The PDK used here is IHP SG13G2 with a modified .lib file: the timing, capacitance and power values were changed, while the .lef, .gds and wire RC files are unchanged. All results below are for the modified .lib, and differ from what the original PDK gives.

**src/rtl/auth_session_ctrl.sv**
```systemverilog
// auth_session_ctrl: sequences the combinational Authenticator for one card
// session. It handles account lookup, PIN checking with a per-account lockout
// mask, and inactivity timeouts. The transaction FSM is gated via session_active.
module auth_session_ctrl #(
  parameter int unsigned MAX_TRIES      = 3,
  parameter int unsigned TIMEOUT_CYCLES = 1000,
  parameter int unsigned NUM_ACCOUNTS   = 10
) (
  input  logic        clk,
  input  logic        rst,
  input  logic        card_in,
  input  logic [3:0]  acc_num_in,
  input  logic        pin_valid,
  input  logic [15:0] pin_in,
  input  logic        card_remove,
  input  logic        logout,
  input  logic        activity,
  input  logic        unlock_req,
  input  logic [3:0]  unlock_idx,
  input  logic        auth_found,
  input  logic        auth_ok,
  input  logic [3:0]  auth_index,
  output logic [3:0]  auth_acc_num,
  output logic [15:0] auth_pin,
  output logic        session_active,
  output logic [3:0]  acc_index,
  output logic [2:0]  tries_left,
  output logic        evt_auth_ok,
  output logic        evt_pin_bad,
  output logic        evt_not_found,
  output logic        evt_locked,
  output logic        evt_timeout
);

  localparam logic [2:0]  MAX_TRIES3 = 3'(MAX_TRIES);
  localparam logic [15:0] TIMER_LOAD = 16'(TIMEOUT_CYCLES - 1);
  localparam logic [4:0]  NUM_ACC5   = 5'(NUM_ACCOUNTS);

  typedef enum logic [2:0] {
    IDLE,
    LOOKUP,
    WAIT_PIN,
    CHECK,
    SESSION
  } state_t;

  state_t                  state;
  logic [2:0]              fail_count;
  logic [15:0]             timer;
  logic [NUM_ACCOUNTS-1:0] lock;
  logic                    lock_hit;
  logic [2:0]              fail_next;

  // Indices beyond the mask never read as locked.
  always_comb begin
    lock_hit  = 1'b0;
    if ({1'b0, auth_index} < NUM_ACC5) lock_hit = lock[auth_index];
    fail_next = fail_count + 3'd1;
  end

  assign tries_left = MAX_TRIES3 - fail_count;

  // Session FSM with registered outputs, lock mask, and inactivity timer.
  always_ff @(posedge clk) begin
    if (rst) begin
      state          <= IDLE;
      auth_acc_num   <= '0;
      auth_pin       <= '0;
      acc_index      <= '0;
      session_active <= 1'b0;
      fail_count     <= '0;
      timer          <= '0;
      lock           <= '0;
      evt_auth_ok    <= 1'b0;
      evt_pin_bad    <= 1'b0;
      evt_not_found  <= 1'b0;
      evt_locked     <= 1'b0;
      evt_timeout    <= 1'b0;
    end else begin
      evt_auth_ok   <= 1'b0;
      evt_pin_bad   <= 1'b0;
      evt_not_found <= 1'b0;
      evt_locked    <= 1'b0;
      evt_timeout   <= 1'b0;

      // Unlock is applied first so that a lock set later in this block wins.
      if (unlock_req && ({1'b0, unlock_idx} < NUM_ACC5)) lock[unlock_idx] <= 1'b0;

      if (card_remove && state != IDLE) begin
        state          <= IDLE;
        auth_pin       <= '0;
        session_active <= 1'b0;
        acc_index      <= '0;
        fail_count     <= '0;
      end else begin
        case (state)
          IDLE: begin
            if (card_in) begin
              auth_acc_num <= acc_num_in;
              auth_pin     <= '0;
              fail_count   <= '0;
              state        <= LOOKUP;
            end
          end
          LOOKUP: begin
            if (!auth_found) begin
              evt_not_found <= 1'b1;
              state         <= IDLE;
              auth_pin      <= '0;
              acc_index     <= '0;
            end else if (lock_hit) begin
              evt_locked <= 1'b1;
              state      <= IDLE;
              auth_pin   <= '0;
              acc_index  <= '0;
            end else begin
              acc_index <= auth_index;
              timer     <= TIMER_LOAD;
              state     <= WAIT_PIN;
            end
          end
          WAIT_PIN: begin
            if (pin_valid) begin
              auth_pin <= pin_in;
              state    <= CHECK;
            end else if (timer == '0) begin
              evt_timeout <= 1'b1;
              state       <= IDLE;
              auth_pin    <= '0;
              acc_index   <= '0;
            end else begin
              timer <= timer - 16'd1;
            end
          end
          CHECK: begin
            if (auth_ok) begin
              evt_auth_ok    <= 1'b1;
              timer          <= TIMER_LOAD;
              session_active <= 1'b1;
              state          <= SESSION;
            end else if (fail_next >= MAX_TRIES3) begin
              fail_count <= MAX_TRIES3;
              if ({1'b0, acc_index} < NUM_ACC5) lock[acc_index] <= 1'b1;
              evt_locked <= 1'b1;
              state      <= IDLE;
              auth_pin   <= '0;
              acc_index  <= '0;
            end else begin
              fail_count  <= fail_next;
              evt_pin_bad <= 1'b1;
              timer       <= TIMER_LOAD;
              state       <= WAIT_PIN;
            end
          end
          SESSION: begin
            if (logout) begin
              state          <= IDLE;
              auth_pin       <= '0;
              session_active <= 1'b0;
              acc_index      <= '0;
            end else if (activity) begin
              timer <= TIMER_LOAD;
            end else if (timer == '0) begin
              evt_timeout    <= 1'b1;
              state          <= IDLE;
              auth_pin       <= '0;
              session_active <= 1'b0;
              acc_index      <= '0;
            end else begin
              timer <= timer - 16'd1;
            end
          end
          default: state <= IDLE;
        endcase
      end
    end
  end

endmodule

```
**config.mk**
```make
export PLATFORM = ihp-sg13g2
export DESIGN_NAME = auth_session_ctrl
export DESIGN_NICKNAME = d
export VERILOG_FILES = /design/src/rtl/auth_session_ctrl.sv
export SDC_FILE = /design/constraint.sdc
export NUM_CORES = 1
export LEC_CHECK = 0
export BUFFER_PORTS_ARGS = -buffer_cell sg13g2_buf_2
export CAP_MARGIN = 20
export CORE_ASPECT_RATIO = 0.9
export CORE_MARGIN = 20
export CORE_UTILIZATION = 35
export DETAILED_ROUTE_END_ITERATION = 8
export LIB_FILES = /design/modified/sg13g2_stdcell_typ_1p20V_25C.lib
export PLACE_DENSITY = 0.68
export SLEW_MARGIN = 15
export SYNTH_ARGS = -nofsm -noshare
export SYNTH_HDL_FRONTEND = slang
export SYNTH_SLANG_ARGS = --single-unit
```
**constraint.sdc**
```tcl
create_clock -name clk -period 1.3 [get_ports clk]
set_input_delay 0.13 -clock clk [delete_from_list [all_inputs] [get_ports clk]]
set_output_delay 0.13 -clock clk [all_outputs]
set_load 0.02 [all_outputs]
```
**ihp-sg13g2_excerpts/config.mk**
```make
# Excerpt of ihp-sg13g2/config.mk
# A value set with ?= is a default, which the design's own settings replace.
export DONT_USE_CELLS += \
sg13g2_lgcp_1 \
sg13g2_sighold \
sg13g2_slgcp_1 \
sg13g2_dfrbp_2
export IO_PLACER_V ?= Metal2
export IO_PLACER_H ?= Metal3
export CORE_MARGIN ?= 17.5
export PLACE_DENSITY ?= 0.65
export MIN_ROUTING_LAYER    ?= Metal2
export MAX_ROUTING_LAYER    ?= Metal5
```
**ihp-sg13g2_excerpts/tech.lef**
```lef
# Excerpt of ihp-sg13g2/lef/sg13g2_tech.lef
LAYER Metal1
  TYPE ROUTING ;
  DIRECTION HORIZONTAL ;
  PITCH 0.42 ;
  WIDTH 0.16 ;
END Metal1
LAYER Metal2
  TYPE ROUTING ;
  DIRECTION VERTICAL ;
  PITCH 0.48 ;
  WIDTH 0.20 ;
END Metal2
LAYER Metal3
  TYPE ROUTING ;
  DIRECTION HORIZONTAL ;
  PITCH 0.42 ;
  WIDTH 0.20 ;
END Metal3
LAYER Metal4
  TYPE ROUTING ;
  DIRECTION VERTICAL ;
  PITCH 0.48 ;
  WIDTH 0.20 ;
END Metal4
LAYER Metal5
  TYPE ROUTING ;
  DIRECTION HORIZONTAL ;
  PITCH 0.42 ;
  WIDTH 0.20 ;
END Metal5
# Excerpt of ihp-sg13g2/lef/sg13g2_stdcell.lef
SITE CoreSite
  CLASS CORE ;
  SIZE 0.48 BY 3.78 ;
END CoreSite
```
**ihp-sg13g2_excerpts/setRC.tcl**
```tcl
# Excerpt of ihp-sg13g2/setRC.tcl
# Resistance in kohm and capacitance in pF, per um of wire. Final timing uses extracted values instead.
set_layer_rc -layer Metal2 -resistance 2.53519E-03 -capacitance 1.69121E-04
set_layer_rc -layer Metal3 -resistance 1.54329E-03 -capacitance 1.82832E-04
set_layer_rc -layer Metal4 -resistance 6.31424E-04 -capacitance 1.66454E-04
set_layer_rc -layer Metal5 -resistance 6.84051E-04 -capacitance 8.57431E-05
set_wire_rc -signal -resistance 2.07259E-03 -capacitance 1.73072E-04
set_wire_rc -clock -resistance 2.48603E-03 -capacitance 1.44812E-04
```
**ihp-sg13g2_excerpts/modified/cells.lib**
```liberty
/* modified .lib: these are not the original PDK's values */
/* An excerpt, not the whole library; the values are the modified ones that the flow read. Cells:
   for some kinds of gate, the type with the most instances after synthesis of run 1. Some cells of
   the worst setup path after synthesis of run 1 are included. Delay tables are given for some arcs
   of that path, cut to the rows and columns near its slews and loads. Of an arc's conditions, only
   those that set its delay on the path are kept. Further tables are examples, with their first few
   index points only. Everything else is left out. */
/* /design/modified/sg13g2_stdcell_typ_1p20V_25C.lib (modified) */
library (sg13g2_stdcell_typ_1p20V_25C) {
  delay_model : table_lookup;
  capacitive_load_unit (1,pf);
  leakage_power_unit : "1pW";
  time_unit : "1ns";
  voltage_unit : "1V";
  nom_voltage : 1.2;
  power_lut_template (POWER_7x7ds1) {
    variable_1 : input_transition_time;
    variable_2 : total_output_net_capacitance;
  }
  lu_table_template (TIMING_DELAY_7x7ds1) {
    variable_1 : input_net_transition;
    variable_2 : total_output_net_capacitance;
  }
  power_lut_template (passive_POWER_7x1ds1) {
    variable_1 : input_transition_time;
  }
  cell (sg13g2_a21oi_1) {
    area : 9.072;
    cell_leakage_power : 193.466;
    pin (Y) {
      direction : "output";
      function : "!((A1*A2)+B1)";
      max_capacitance : 0.3;
    }
    pin (A1) {
      direction : "input";
      capacitance : 0.00247141;
    }
    pin (A2) {
      direction : "input";
      capacitance : 0.00250058;
    }
    pin (B1) {
      direction : "input";
      capacitance : 0.0023602;
    }
  }
  cell (sg13g2_a221oi_1) {
    area : 14.5152;
    pin (Y) {
      direction : "output";
      function : "!((A1*A2)+(B1*B2)+C1)";
      max_capacitance : 0.3;
      timing () {
        related_pin : "B1";
        timing_sense : negative_unate;
        timing_type : combinational;
        when : "(A1 * !A2 * B2 * !C1)";
        cell_rise (TIMING_DELAY_7x7ds1) {
          index_1 ("0.0186, 0.0966, 0.174");
          index_2 ("0.001, 0.0234");
          values ( \
            "0.114523, 0.355478", \
            "0.146526, 0.39114", \
            "0.169903, 0.4223" \
          );
        }
      }
    }
    pin (A1) {
      direction : "input";
      capacitance : 0.00243257;
    }
    pin (A2) {
      direction : "input";
      capacitance : 0.00246203;
    }
    pin (B1) {
      direction : "input";
      capacitance : 0.00239811;
    }
    pin (B2) {
      direction : "input";
      capacitance : 0.00247688;
    }
    pin (C1) {
      direction : "input";
      capacitance : 0.00234184;
    }
  }
  cell (sg13g2_and3_1) {
    area : 12.7008;
    cell_leakage_power : 145.195;
    pin (X) {
      direction : "output";
      function : "(A*B*C)";
      max_capacitance : 0.3;
      timing () {
        related_pin : "A";
        timing_sense : positive_unate;
        timing_type : combinational;
        cell_rise (TIMING_DELAY_7x7ds1) {
          index_1 ("0.0186, 0.0966");
          index_2 ("0.001, 0.0234");
          values ( \
            "0.0970924, 0.178749", \
            "0.131436, 0.213643" \
          );
        }
      }
    }
    pin (A) {
      direction : "input";
      capacitance : 0.00225679;
    }
    pin (B) {
      direction : "input";
      capacitance : 0.00223782;
    }
    pin (C) {
      direction : "input";
      capacitance : 0.00224501;
    }
  }
  cell (sg13g2_buf_1) {
    area : 7.2576;
    cell_leakage_power : 135.69;
    pin (X) {
      direction : "output";
      function : "A";
      max_capacitance : 0.3;
    }
    pin (A) {
      direction : "input";
      capacitance : 0.00199178;
    }
  }
  cell (sg13g2_buf_16) {
    area : 45.36;
    pin (X) {
      direction : "output";
      function : "A";
      max_capacitance : 4.8;
      timing () {
        related_pin : "A";
        timing_sense : positive_unate;
        timing_type : combinational;
        cell_rise (TIMING_DELAY_7x7ds1) {
          index_1 ("0.0186, 0.0966, 0.174");
          index_2 ("0.001, 0.3744");
          values ( \
            "0.0374996, 0.0870611", \
            "0.0627187, 0.11308", \
            "0.0790774, 0.130789" \
          );
        }
      }
    }
    pin (A) {
      direction : "input";
      capacitance : 0.0150039;
    }
  }
  cell (sg13g2_dfrbpq_1) {
    area : 48.9888;
    cell_leakage_power : 556.462;
    pin (Q) {
      direction : "output";
      function : "IQ";
      max_capacitance : 0.3;
      timing () {
        related_pin : "CLK";
        timing_sense : non_unate;
        timing_type : rising_edge;
        cell_fall (TIMING_DELAY_7x7ds1) {
          index_1 ("0.0186, 0.0966, 0.174");
          index_2 ("0.001, 0.0234, 0.039");
          values ( \
            "0.163542, 0.221665, 0.258355", \
            "0.203408, 0.261664, 0.298499", \
            "0.230208, 0.288433, 0.325228" \
          );
        }
      }
    }
    pin (CLK) {
      direction : "input";
      capacitance : 0.00191108;
      internal_power () {
        rise_power (passive_POWER_7x1ds1) {
          index_1 ("0.0186, 0.0966");
          values ( \
            "0.00695948, 0.00671611" \
          );
        }
      }
    }
    pin (D) {
      direction : "input";
      capacitance : 0.000979538;
    }
    pin (RESET_B) {
      direction : "input";
      capacitance : 0.0035098;
    }
    ff (IQ,IQN) {
      clear : "RESET_B'";
      clocked_on : "CLK";
      next_state : "D";
    }
  }
  cell (sg13g2_inv_1) {
    area : 5.4432;
    cell_leakage_power : 64.2633;
    pin (Y) {
      direction : "output";
      function : "!(A)";
      max_capacitance : 0.3;
      timing () {
        related_pin : "A";
        timing_sense : negative_unate;
        timing_type : combinational;
        cell_rise (TIMING_DELAY_7x7ds1) {
          index_1 ("0.0186, 0.0966, 0.174");
          index_2 ("0.001, 0.0234");
          values ( \
            "0.0238551, 0.0984804", \
            "0.0462067, 0.14776", \
            "0.0573728, 0.186795" \
          );
        }
      }
    }
    pin (A) {
      direction : "input";
      capacitance : 0.0026954;
    }
  }
  cell (sg13g2_mux2_1) {
    area : 18.144;
    cell_leakage_power : 352.265;
    pin (X) {
      direction : "output";
      function : "(!S*A0)+(S*A1)";
      max_capacitance : 0.3;
      timing () {
        related_pin : "A0";
        timing_sense : positive_unate;
        timing_type : combinational;
        cell_rise (TIMING_DELAY_7x7ds1) {
          index_1 ("0.0186, 0.0966");
          index_2 ("0.001, 0.0234");
          values ( \
            "0.0902045, 0.170837", \
            "0.130753, 0.211765" \
          );
        }
      }
    }
    pin (A0) {
      direction : "input";
      capacitance : 0.00191858;
    }
    pin (A1) {
      direction : "input";
      capacitance : 0.00199038;
    }
    pin (S) {
      direction : "input";
      capacitance : 0.00348471;
    }
  }
  cell (sg13g2_nand2_1) {
    area : 7.2576;
    cell_leakage_power : 110.494;
    pin (Y) {
      direction : "output";
      function : "!(A*B)";
      max_capacitance : 0.3;
      internal_power () {
        related_pin : "B";
        rise_power (POWER_7x7ds1) {
          index_1 ("0.0186, 0.0966");
          index_2 ("0.001, 0.0234");
          values ( \
            "0.00115089, 0.00123794", \
            "0.00106088, 0.00115762" \
          );
        }
      }
    }
    pin (A) {
      direction : "input";
      capacitance : 0.00210673;
    }
    pin (B) {
      direction : "input";
      capacitance : 0.00217403;
    }
  }
  cell (sg13g2_nand2b_1) {
    area : 9.072;
    pin (Y) {
      direction : "output";
      function : "!(!A_N*B)";
      max_capacitance : 0.3;
      timing () {
        related_pin : "A_N";
        timing_sense : positive_unate;
        timing_type : combinational;
        cell_rise (TIMING_DELAY_7x7ds1) {
          index_1 ("0.0186, 0.0966, 0.174");
          index_2 ("0.001, 0.0234");
          values ( \
            "0.0656333, 0.148129", \
            "0.107656, 0.190871", \
            "0.134159, 0.218135" \
          );
        }
      }
    }
    pin (A_N) {
      direction : "input";
      capacitance : 0.00163679;
    }
    pin (B) {
      direction : "input";
      capacitance : 0.00220852;
    }
  }
  cell (sg13g2_nor2_1) {
    area : 7.2576;
    cell_leakage_power : 150.921;
    pin (Y) {
      direction : "output";
      function : "!(A+B)";
      max_capacitance : 0.3;
    }
    pin (A) {
      direction : "input";
      capacitance : 0.00203726;
    }
    pin (B) {
      direction : "input";
      capacitance : 0.00195577;
    }
  }
  cell (sg13g2_nor4_2) {
    area : 21.7728;
    pin (Y) {
      direction : "output";
      function : "!(A+B+C+D)";
      max_capacitance : 0.6;
      timing () {
        related_pin : "A";
        timing_sense : negative_unate;
        timing_type : combinational;
        cell_rise (TIMING_DELAY_7x7ds1) {
          index_1 ("0.0186, 0.0966");
          index_2 ("0.001, 0.0468, 0.078");
          values ( \
            "0.125661, 0.436309, 0.644658", \
            "0.154426, 0.465696, 0.674793" \
          );
        }
      }
    }
    pin (A) {
      direction : "input";
      capacitance : 0.00385845;
    }
    pin (B) {
      direction : "input";
      capacitance : 0.0038305;
    }
    pin (C) {
      direction : "input";
      capacitance : 0.00380028;
    }
    pin (D) {
      direction : "input";
      capacitance : 0.00370776;
    }
  }
  cell (sg13g2_o21ai_1) {
    area : 9.072;
    cell_leakage_power : 150.702;
    pin (Y) {
      direction : "output";
      function : "!((A1+A2)*B1)";
      max_capacitance : 0.3;
      timing () {
        related_pin : "A2";
        timing_sense : negative_unate;
        timing_type : combinational;
        cell_fall (TIMING_DELAY_7x7ds1) {
          index_1 ("0.0186, 0.0966, 0.174");
          index_2 ("0.001, 0.0234");
          values ( \
            "0.0432546, 0.14704", \
            "0.0688222, 0.185615", \
            "0.0827984, 0.217417" \
          );
        }
      }
      internal_power () {
        related_pin : "B1";
        rise_power (POWER_7x7ds1) {
          index_1 ("0.0186, 0.0966, 0.174");
          index_2 ("0.001, 0.0234, 0.039");
          values ( \
            "0.0012083, 0.00157471, 0.00156927", \
            "0.00109887, 0.00140631, 0.00143412", \
            "0.00120466, 0.00130311, 0.00140039" \
          );
        }
      }
    }
    pin (A1) {
      direction : "input";
      capacitance : 0.00232637;
    }
    pin (A2) {
      direction : "input";
      capacitance : 0.00230501;
    }
    pin (B1) {
      direction : "input";
      capacitance : 0.00221464;
    }
  }
  cell (sg13g2_or2_1) {
    area : 9.072;
    cell_leakage_power : 129.831;
    pin (X) {
      direction : "output";
      function : "(A+B)";
      max_capacitance : 0.3;
      timing () {
        related_pin : "A";
        timing_sense : positive_unate;
        timing_type : combinational;
        cell_rise (TIMING_DELAY_7x7ds1) {
          index_1 ("0.0186, 0.0966, 0.174");
          index_2 ("0.001, 0.0234");
          values ( \
            "0.0400204, 0.0868621", \
            "0.0664066, 0.11362", \
            "0.0834229, 0.131253" \
          );
        }
      }
    }
    pin (A) {
      direction : "input";
      capacitance : 0.00167875;
    }
    pin (B) {
      direction : "input";
      capacitance : 0.00156204;
    }
  }
  cell (sg13g2_tiehi) {
    area : 7.2576;
    cell_leakage_power : 85.9378;
    pin (L_HI) {
      direction : "output";
      function : "1";
    }
  }
}
```
Results with the modified .lib:
# Yosys cells after proc, flatten, opt, wreduce, memory -nomap -nowiden
# Index checks and enable logic that the tools add are counted.
dict set report totals {
  reg_bits 62
  output_inout_bits 33
  inputBits 38
  elab_cells 143
}
dict set report op_classes {
  bitwise 6
  reduce_logical 22
  mux 74
  n_lt_le_gt_ge 9
  eq_ne 16
  n_addsub 3
}
# op count
set ops {}
lappend ops {{$mux W16} 17}
lappend ops {{$pmux W16 S5} 1}
lappend ops {{$mux W10} 7}
lappend ops {{$pmux W16 S4} 1}
lappend ops {{$mux W4} 8}
lappend ops {{$mux W3} 9}
lappend ops {{$mux W1} 19}
lappend ops {{$logic_not A16 Y1} 1}
lappend ops {{$ne A2 B2 Y1 const B} 8}
lappend ops {{$pmux W4 S4} 1}
lappend ops {{$sub A16 B1 Y16 const B} 1}
lappend ops {{$lt A4 B5 Y1 const B} 3}
lappend ops {{$pmux W3 S5} 1}
lappend ops {{$lt A4 B4 Y1 const B} 3}
lappend ops {{$ne A3 B3 Y1 const B} 4}
lappend ops {{$and A10 B10 Y10} 1}
lappend ops {{$not A10 Y10} 1}
lappend ops {{$or A10 B10 Y10} 1}
lappend ops {{$demux W1 S4} 2}
lappend ops {{$ge A4 B1 Y1 const B} 2}
lappend ops {{$reduce_and A7 Y1} 1}
lappend ops {{$eq A3 B2 Y1 const B} 2}
lappend ops {{$mux W2} 3}
lappend ops {{$pmux W1 S2} 3}
lappend ops {{other kinds (22)} 30}

# Logic depth before layout (Yosys ltp)
# Gate-level depths: netlist of run 1.
dict set report depth {
  word_depth 14
  depth_mapped 9
  ltp_nobuf 6
}

# Worst setup path before layout of run 1
# Ideal clock, no wire load.
dict set report synth_path {
  path_kind {reg-to-reg}
  start {register timer[3]}
  end {register auth_pin[0]}
  t_required_ns 1.171
  path_buffers 2
  setup_ns 0.129
  setup_slack_ns -0.006
  period_less_slack_ns 1.306
  stages_incl_launch_ff 9
  arrival_time_ns 1.177
  path_cell_list {dfrbpq_1 nor4_2 nand3_1 nand2b_1 a221oi_1 nand2b_1 buf_4 buf_16 o21ai_1}
}
dict set report synth_between {
  elab_chain_cells 5
  elab_cells_between_ends 6
  cone_classes {5 x mux; 1 x reduce/logical}
}
# item line_no
set synth_rtl {}
lappend synth_rtl {{start: declaration} 49} ;# logic [15:0] timer;
lappend synth_rtl {{start signal: assignment} 132} ;# timer <= timer - 16'd1;
lappend synth_rtl {{start signal: assignment} 170} ;# timer <= timer - 16'd1;
lappend synth_rtl {{$logic_not A16 Y1 (*)} {126, 163}}
lappend synth_rtl {{$mux W16 (*)} n/a}
lappend synth_rtl {{$mux W16 (2 in series)} n/a}
lappend synth_rtl {{$pmux W16 S5 (*)} n/a}
lappend synth_rtl {{end signal: assignment} 124} ;# auth_pin <= pin_in;
lappend synth_rtl {{end: declaration} 24} ;# output logic [15:0] auth_pin,
# Every way passes the cells marked *; elsewhere a longest branch is shown, timed or not. The select of a mux whose other input is x is not followed.
# A chain may end at the register's enable or synchronous reset.

# Final worst setup path of run 1
dict set report layout_path {
  start {register timer[10]}
  end {register auth_pin[7]}
}
# The elaborated chain is that of the path after synthesis.

# Cells and area after synthesis of run 1, for the excerpt's cell types
# cell_type count total_area_um2
set synth_cell_usage {}
lappend synth_cell_usage {dfrbpq_1 61 2988.3}
lappend synth_cell_usage {o21ai_1 56 508.0}
lappend synth_cell_usage {nand2_1 43 312.1}
lappend synth_cell_usage {inv_1 30 163.3}
lappend synth_cell_usage {a21oi_1 27 244.9}
lappend synth_cell_usage {nor2_1 27 196.0}
lappend synth_cell_usage {nand2b_1 21 190.5}
lappend synth_cell_usage {buf_1 14 101.6}
lappend synth_cell_usage {and3_1 9 114.3}
lappend synth_cell_usage {a221oi_1 8 116.1}
lappend synth_cell_usage {or2_1 7 63.5}
lappend synth_cell_usage {mux2_1 5 90.7}
lappend synth_cell_usage {nor4_2 3 65.3}
lappend synth_cell_usage {buf_16 1 45.4}
lappend synth_cell_usage {tiehi 1 7.3}
lappend synth_cell_usage {{types not in the excerpt (19)} 71 771.0}
lappend synth_cell_usage {total 384 5978.4}

# Slew, load and delay along the worst setup path after synthesis of run 1
# Ideal clock, no wire load.
dict set report synth_path_start {
  path_kind {reg-to-reg}
  launch_clock_arrival_ns 0.0000
}
# cell_type pins edges in_slew_ns fanout load_pF arc_delay_ns
set synth_arcs {}
lappend synth_arcs {dfrbpq_1 CLK->Q rise->fall 0.0000 4 0.0102 0.1778}
lappend synth_arcs {nor4_2 A->Y fall->rise 0.0432 3 0.0068 0.1740}
lappend synth_arcs {nand3_1 C->Y rise->fall 0.1357 6 0.0116 0.2019}
lappend synth_arcs {nand2b_1 A_N->Y fall->fall 0.1628 4 0.0089 0.1843}
lappend synth_arcs {a221oi_1 B1->Y fall->rise 0.0953 1 0.0017 0.1532}
lappend synth_arcs {nand2b_1 A_N->Y rise->rise 0.1144 1 0.0034 0.1227}
lappend synth_arcs {buf_4 A->X rise->rise 0.0555 7 0.0299 0.0766}
lappend synth_arcs {buf_16 A->X rise->rise 0.0320 10 0.0243 0.0449}
lappend synth_arcs {o21ai_1 A2->Y rise->fall 0.0139 1 0.0010 0.0416}
dict set report synth_path_end {
  arrival_time_ns 1.1770
  t_required_ns 1.1708
  setup_slack_ns -0.0062
}

Results with the modified .lib:
==> results.toml, run 1 <==
[run_status]
outcome = "finished with violations"
violations = "max-fanout violations, negative setup slack"

[clock_tree]
h-tree-depth = 4
clkSinkCount = 61
cts_buffers = 17
worstSkewPairLatency_ps = 200
cts_hold_buf = 0
cts.path.max_buffers = 2
clockRootBuffer = "buf_4"
cts_tree = "built"
cts.clk_slew.worst_paths_ps = 20

[timing]
clock_skew_ps = 4.17
maxSlewViolCount = 0
hold_slack_ps = 78.0
rsz0062_at_grt = "yes"
fin_ws_ps = -54.7
drv_fanout = 1
period_share = 1.04
setup_viol_count_final = 15
finalHoldViolCount = 0
clock.fmax_ghz = 0.738
tightest_slew_ps = 227
period_minus_slack_ps = 1350
slew-limit-headroom = 0.909

[setup_path]
cp_top_family = "simple AND/OR/NAND/NOR gates"
path_cells = "nor4_2 -> nand3_1 -> buf_2 -> nand2b_1 -> buf_2 -> a221oi_1 -> nand2b_2 -> buf_8 -> buf_1 -> o21ai_1"
cpMostUsedCell = "buf_2"
critPathMaxFanout = 8
cp_slowest_cell = "nand2b_2"
end_kind = "flop"
worst_setup_path_start_kind = "flop"
reg2reg_from = "timer[10]"
cp_slowest_stage_delay_ps = 190
worstPathArrival_ps = 1430
crit_required_ps = 1370
crit_buf_inv = 4
crit_path_start = "timer[10]"
worstSetupPathType = "flop to flop"

[pwr]
p_switching_uw = 676
seqPwrFrac = 0.495
vdd_drop_max_v = 0.00533
internal-power_uw = 2650
power_leakage_uw = 0.840
pwr_density_cell_mw_per_mm2 = 422
p_clk_frac = 0.402
sw_frac_of_total = 0.203
p_comb_frac = 0.103

[synthesis]
yosysWarningCount = 1
ys_seq_area_frac = 0.500
synthMuxAreaShare = 0.0215
synth_cells = 384
synth.distinct_cells = 34
synth-compound-area-share = 0.173
syn-cell-area_mm2 = 0.00598
synth_comb_area_leader = "simple AND/OR/NAND/NOR gates"
synth-seq-cells = 61
synthSimpleGateAreaFrac = 0.248
synthXorXnorAreaFrac = 0
syn_area_per_cell_um2 = 15.6

[drt]
dr.pass1.iters = 4
num_vias = 3101
wl_metal2_um = 7330
dr_wl_metal3_um = 5360
wl_um = 12900
top_layer = "Metal4"
route.metal4.wl_um = 237
vias_per_cell = 5.35
first_iter_violations = 180
avgRoutedWirePerCell_um = 22.3
remaining_drc_errors = 0
ant_nets = 0

[finish]
diodes = 0
utilization = 0.475
area.growth.synth_to_final_pct = 31.8
layout-drive-gt1-share = 0.209
nNetsFinal = 617
fill_cells = 1011

[placement]
globalplace.congestion = 0.520
port_buffers = 69
dp_hpwl_um = 10200

[floorplan]
core_area_mm2 = 0.0166
pin_count = 71
placementRows = 32
die_h_um = 164
die_area_mm2 = 0.0292
start_util = 0.360
taps = 0
die_x_um = 178

[global_routing]
grt_antenna_before_repair = 0
grt_pass1_wl_um = 19400
grt_max_degree = 17
grt_pass1_vias = 3075
grt_overflow = 0
grt_use_total = 0.0592

[min_path]
hp-class = "primary input to flop"
min_from = "pin_in[0]"

[job]
drv_cap = 0
[worst register-to-register path, delay by kind of cell (launching register included)]
kind                   cells  stage delay (ps)
flip-flops                 1              180
AND/OR/NAND/NOR            4              610
buffers and inverters      4              250
AO/OA/AOI/OAI              2              180
[registers in the layout, summed over array words and instances, names as in the netlist]
signal,flops
state,3
evt_locked,1
evt_auth_ok,1
auth_acc_num,4
session_active,1
lock,10
timer,16
auth_pin,16
evt_timeout,1
acc_index,4
fail_count,2
evt_pin_bad,1
evt_not_found,1
[kinds of logic after synthesis]
logic type	Yosys count
compound gates	104
buf+inv	47
flops	61
mux	6
other cells	2
simple gates	164
[routing by layer]
metal,GRT usage,vias up
Metal4,0,0
Metal2,0.150,1350
Metal3,0.0932,50
Metal1,-,1701
Metal5,0,-
[cell usage after synthesis]
| library cell | number | share of area |
|---|---|---|
| a21o_1 | 10 | 0.021 |
| a21oi_1 | 27 | 0.041 |
| a21oi_2 | 1 | 0.0024 |
| a221oi_1 | 8 | 0.019 |
| a22oi_1 | 2 | 0.0036 |
| and2_1 | 5 | 0.0076 |
| and3_1 | 9 | 0.019 |
| and4_1 | 1 | 0.0024 |
| buf_1 | 14 | 0.017 |
| buf_16 | 1 | 0.0076 |
| buf_2 | 1 | 0.0015 |
| buf_4 | 1 | 0.0024 |
| dfrbpq_1 | 61 | 0.50 |
| inv_1 | 30 | 0.027 |
| mux2_1 | 5 | 0.015 |
| mux4_1 | 1 | 0.0064 |
| nand2_1 | 43 | 0.052 |
| nand2b_1 | 21 | 0.032 |
| nand3_1 | 14 | 0.021 |
| nand3b_1 | 2 | 0.0042 |
| nand4_1 | 6 | 0.011 |
| nor2_1 | 27 | 0.033 |
| nor2b_1 | 10 | 0.015 |
| nor3_1 | 9 | 0.014 |
| nor3_2 | 1 | 0.0027 |
| nor4_1 | 2 | 0.0036 |
| nor4_2 | 3 | 0.011 |
| o21ai_1 | 56 | 0.085 |
| or2_1 | 7 | 0.011 |
| or2_2 | 1 | 0.0018 |
| or3_1 | 2 | 0.0042 |
| or4_1 | 1 | 0.0024 |
| tiehi | 1 | 0.0012 |
| tielo | 1 | 0.0012 |
[cell usage in the layout (no fill, tap or decap), types with 2 or more instances in the layout]
cell / instances
and2_1: 5
and3_1: 9
or2_1: 7
dfrbpq_1: 59
a21oi_1: 25
buf_4: 3
buf_1: 53
nor2b_2: 3
a22oi_1: 2
tiehi: 61
nand3b_1: 2
buf_2: 79
nor2b_1: 7
nand2_1: 43
a21oi_2: 3
nor3_2: 3
nand2b_1: 18
a21o_1: 10
nand3_1: 14
nand4_1: 6
or3_1: 2
nor3_1: 7
buf_8: 18
mux2_1: 5
dfrbpq_2: 2
o21ai_1: 56
nor4_2: 3
a221oi_1: 8
nand2b_2: 3
nor2_1: 24
nor2_2: 3
inv_1: 30
nor4_1: 2
[path summary, 6_finish.rpt]
kind	to	slack (ps)	depth (start not counted)
worst max-delay path	auth_pin[7]	-50	10
worst min-delay path	auth_pin[0]	80	3
worst max register to register	auth_pin[7]	-50	10
worst min register to register	auth_pin[5]	310	2
[power by group through the flow]
| stage | Clock, uW | Combinational [uW] | Sequential (uW) |
|---|---|---|---|
| floorplan | 0 | 162 | 1660 |
| global placement | 0 | 301 | 1650 |
| detailed placement | 0 | 307 | 1650 |
| CTS | 1380 | 313 | 1640 |
| global route | 1450 | 385 | 1650 |
| finish | 1340 | 342 | 1640 |
[through the flow]
step                      std cells  total power, uW  setup WS [ps]  instance area (um2)  TNS, ps
after detailed placement        551             1960          -49.1                 7290     -543
final                           580             3320          -54.7                 7880     -301
after global routing            580             3480           -147                 7880    -2210
after floorplan                 444             1820           4.41                 6410        0
after global placement          551             1950          -3.78                 7290    -6.28
after CTS                       572             3330          -51.3                 7720     -590
[repair_timing]
action                                 in CTS  in global routing
setup endpoints to repair                  15                 44
setup buffers                               1                 10
pin swaps                                   4                 26
gates resized for setup                     1                 23
endpoints found under the hold margin       0                  0
[area by class of cell]
class                           instances  area [um2]  share of cell area
Clock buffer                           20         414              0.0525
Inverter                               30         163              0.0207
Multi-Input combinational cell        274        2710               0.343
Sequential cell                        61        2990               0.380
Tie cell                               62         450              0.0571
Timing Repair Buffer                  133        1160               0.147
No activity file was read; power rests on OpenSTA's default activity.
==> run 2, diff against run 1 <==
--- a/config.mk
+++ b/config.mk
@@ -8,8 +8,8 @@
 export BUFFER_PORTS_ARGS = -buffer_cell sg13g2_buf_2
 export CAP_MARGIN = 20
 export CORE_ASPECT_RATIO = 0.9
-export CORE_MARGIN = 20
 export CORE_UTILIZATION = 35
+export CTS_BUF_LIST = sg13g2_buf_16
 export DETAILED_ROUTE_END_ITERATION = 8
 export LIB_FILES = /design/modified/sg13g2_stdcell_typ_1p20V_25C.lib
 export PLACE_DENSITY = 0.68
Results with the modified .lib:
==> results.toml, run 2 (synthesized netlist as in run 1, its figures left out) <==
[run_status]
outcome = "finished with violations"
violations = "max-fanout violations, negative setup slack"

[setup_path]
ff2ff_path_depth = 8
crit_path_start = "lock[0]"
regToRegSetupSlack_ps = -30
worstPathArrival_ps = 1320
worstSetupPathType = "flop to flop"
reg2reg_from = "lock[0]"
crit_path_end = "auth_pin[14]"
cp_slowest_cell = "a221oi_1"
critPathMaxFanout = 8
cp_slowest_stage_delay_ps = 240
crit_required_ps = 1300
crit-reg2reg-capture = "auth_pin[14]"
end_kind = "flop"
worst_setup_path_start_kind = "flop"
cpMostUsedCell = "nand2b_1"
path_cells = "mux4_1 -> nand2b_1 -> nand4_1 -> a221oi_1 -> nand2b_1 -> buf_2 -> buf_1 -> o21ai_1"

[floorplan]
pin_count = 71
placementRows = 32
die_x_um = 173
core_area_mm2 = 0.0166
start_util = 0.360
taps = 0
die_area_mm2 = 0.0275
die_h_um = 159

[timing]
clock.fmax_ghz = 0.754
rsz0062_at_grt = "yes"
maxSlewViolCount = 0
period_share = 1.02
setup_viol_count_final = 13
tightest_slew_ps = 204
finalHoldViolCount = 0
clock_skew_ps = 6.70
drv_fanout = 1
slew-limit-headroom = 0.919
period_minus_slack_ps = 1330
fin_ws_ps = -27.0

[drt]
num_vias = 3253
dr.pass1.iters = 4
wl_metal2_um = 7230
first_iter_violations = 277
route.metal4.wl_um = 353
ant_nets = 0
remaining_drc_errors = 0
avgRoutedWirePerCell_um = 22.0
vias_per_cell = 5.48
dr_wl_metal3_um = 5460
wl_um = 13000

[clock_tree]
cts_hold_buf = 0
cts_tree = "built"
cts_buffers = 17
clockRootBuffer = "buf_16"
clkSinkCount = 61
worstSkewPairLatency_ps = 130
cts.path.max_buffers = 2
cts.clk_slew.worst_paths_ps = 10
h-tree-depth = 4

[pwr]
p_comb_frac = 0.080
vdd_drop_max_v = 0.0167
pwr_density_cell_mw_per_mm2 = 518
p_total_uw = 4340
p_switching_uw = 803
internal-power_uw = 3540
p_clk_frac = 0.541
sw_frac_of_total = 0.185
seqPwrFrac = 0.379
power_leakage_uw = 0.805

[finish]
area.growth.synth_to_final_pct = 40.2
reg_top3 = "auth_pin (16), timer (16), lock (10)"
mostFrequentLayoutCells = "buf_2, buf_1, tiehi"
diodes = 0
layout-drive-gt1-share = 0.205
nNetsFinal = 631
fill_cells = 974
final_common_cell = "buf_2"

[global_routing]
grt_max_degree = 17
grt_use_total = 0.0661
grt_overflow = 0
grt_pass1_wl_um = 20900
grt_antenna_before_repair = 0
grt_pass1_vias = 3348

[min_path]
min_from = "auth_found"
hp-class = "primary input to flop"

[placement]
dp_hpwl_um = 10200
globalplace.congestion = 0.507
pre_cts_ws_ps = -81.3
port_buffers = 69

[job]
drv_cap = 0
==> run 2: area by class of cell <==
cell class,count,area [um2],area share
Clock buffer,17,771,0.0920
Clock inverter,3,16.3,0.00195
Inverter,30,163,0.0195
Multi-Input combinational cell,274,2720,0.324
Sequential cell,61,2990,0.357
Tie cell,62,450,0.0537
Timing Repair Buffer,147,1270,0.152
==> run 2: metrics by stage <==
stage	hold WS [ps]	TNS, ps	instance area [um2]	cells	util
2_1_floorplan	196	0	6410	444	-
3_3_place_gp	276	-909	7340	558	0.442
3_5_place_dp	281	-1190	7340	558	0.442
4_1_cts	135	-503	8180	582	0.492
5_1_grt	121	-2770	8380	594	0.505
6_report	138	-148	8380	594	0.505
==> run 2: power groups by stage <==
| stage | clock network [uW] | logic (uW) | registers [uW] |
|---|---|---|---|
| 6_report | 2350 | 348 | 1650 |
| 2_1_floorplan | 0 | 162 | 1660 |
| 3_5_place_dp | 0 | 306 | 1650 |
| 3_3_place_gp | 0 | 301 | 1650 |
| 5_1_grt | 2480 | 395 | 1650 |
| 4_1_cts | 2400 | 317 | 1640 |
==> run 2: how the worst min path moves through the flow <==
stage	to	slack (ps)	depth (start not counted)
floorplan	evt_not_found	200	1
global placement	auth_pin[14]	280	3
detailed placement	auth_pin[5]	280	3
CTS	auth_pin[5]	140	3
global route	evt_not_found	120	2
finish	evt_not_found	140	2
==> run 2: critical path, delay by kind of cell (launching register included) <==
family,cells,cell delay (ps)
AOI/OAI and AO/OA,2,290
buffers and inverters,2,130
DFF,1,200
muxes,1,190
and+or+nand+nor,3,390
==> run 2: metal layers <==
| metal | global-route usage | part of all wire | vias to the layer above |
|---|---|---|---|
| Metal5 | 0 | 0 | - |
| Metal4 | 0.000478 | 0.027 | 0 |
| Metal3 | 0.102 | 0.42 | 84 |
| Metal2 | 0.167 | 0.55 | 1445 |
| Metal1 | - | - | 1724 |
==> run 2: repair_timing <==
item	in CTS	in global routing
setup buffers	4	13
cloned	0	0
endpoints found under the setup margin	18	48
pin swaps	7	29
resized for setup	3	23
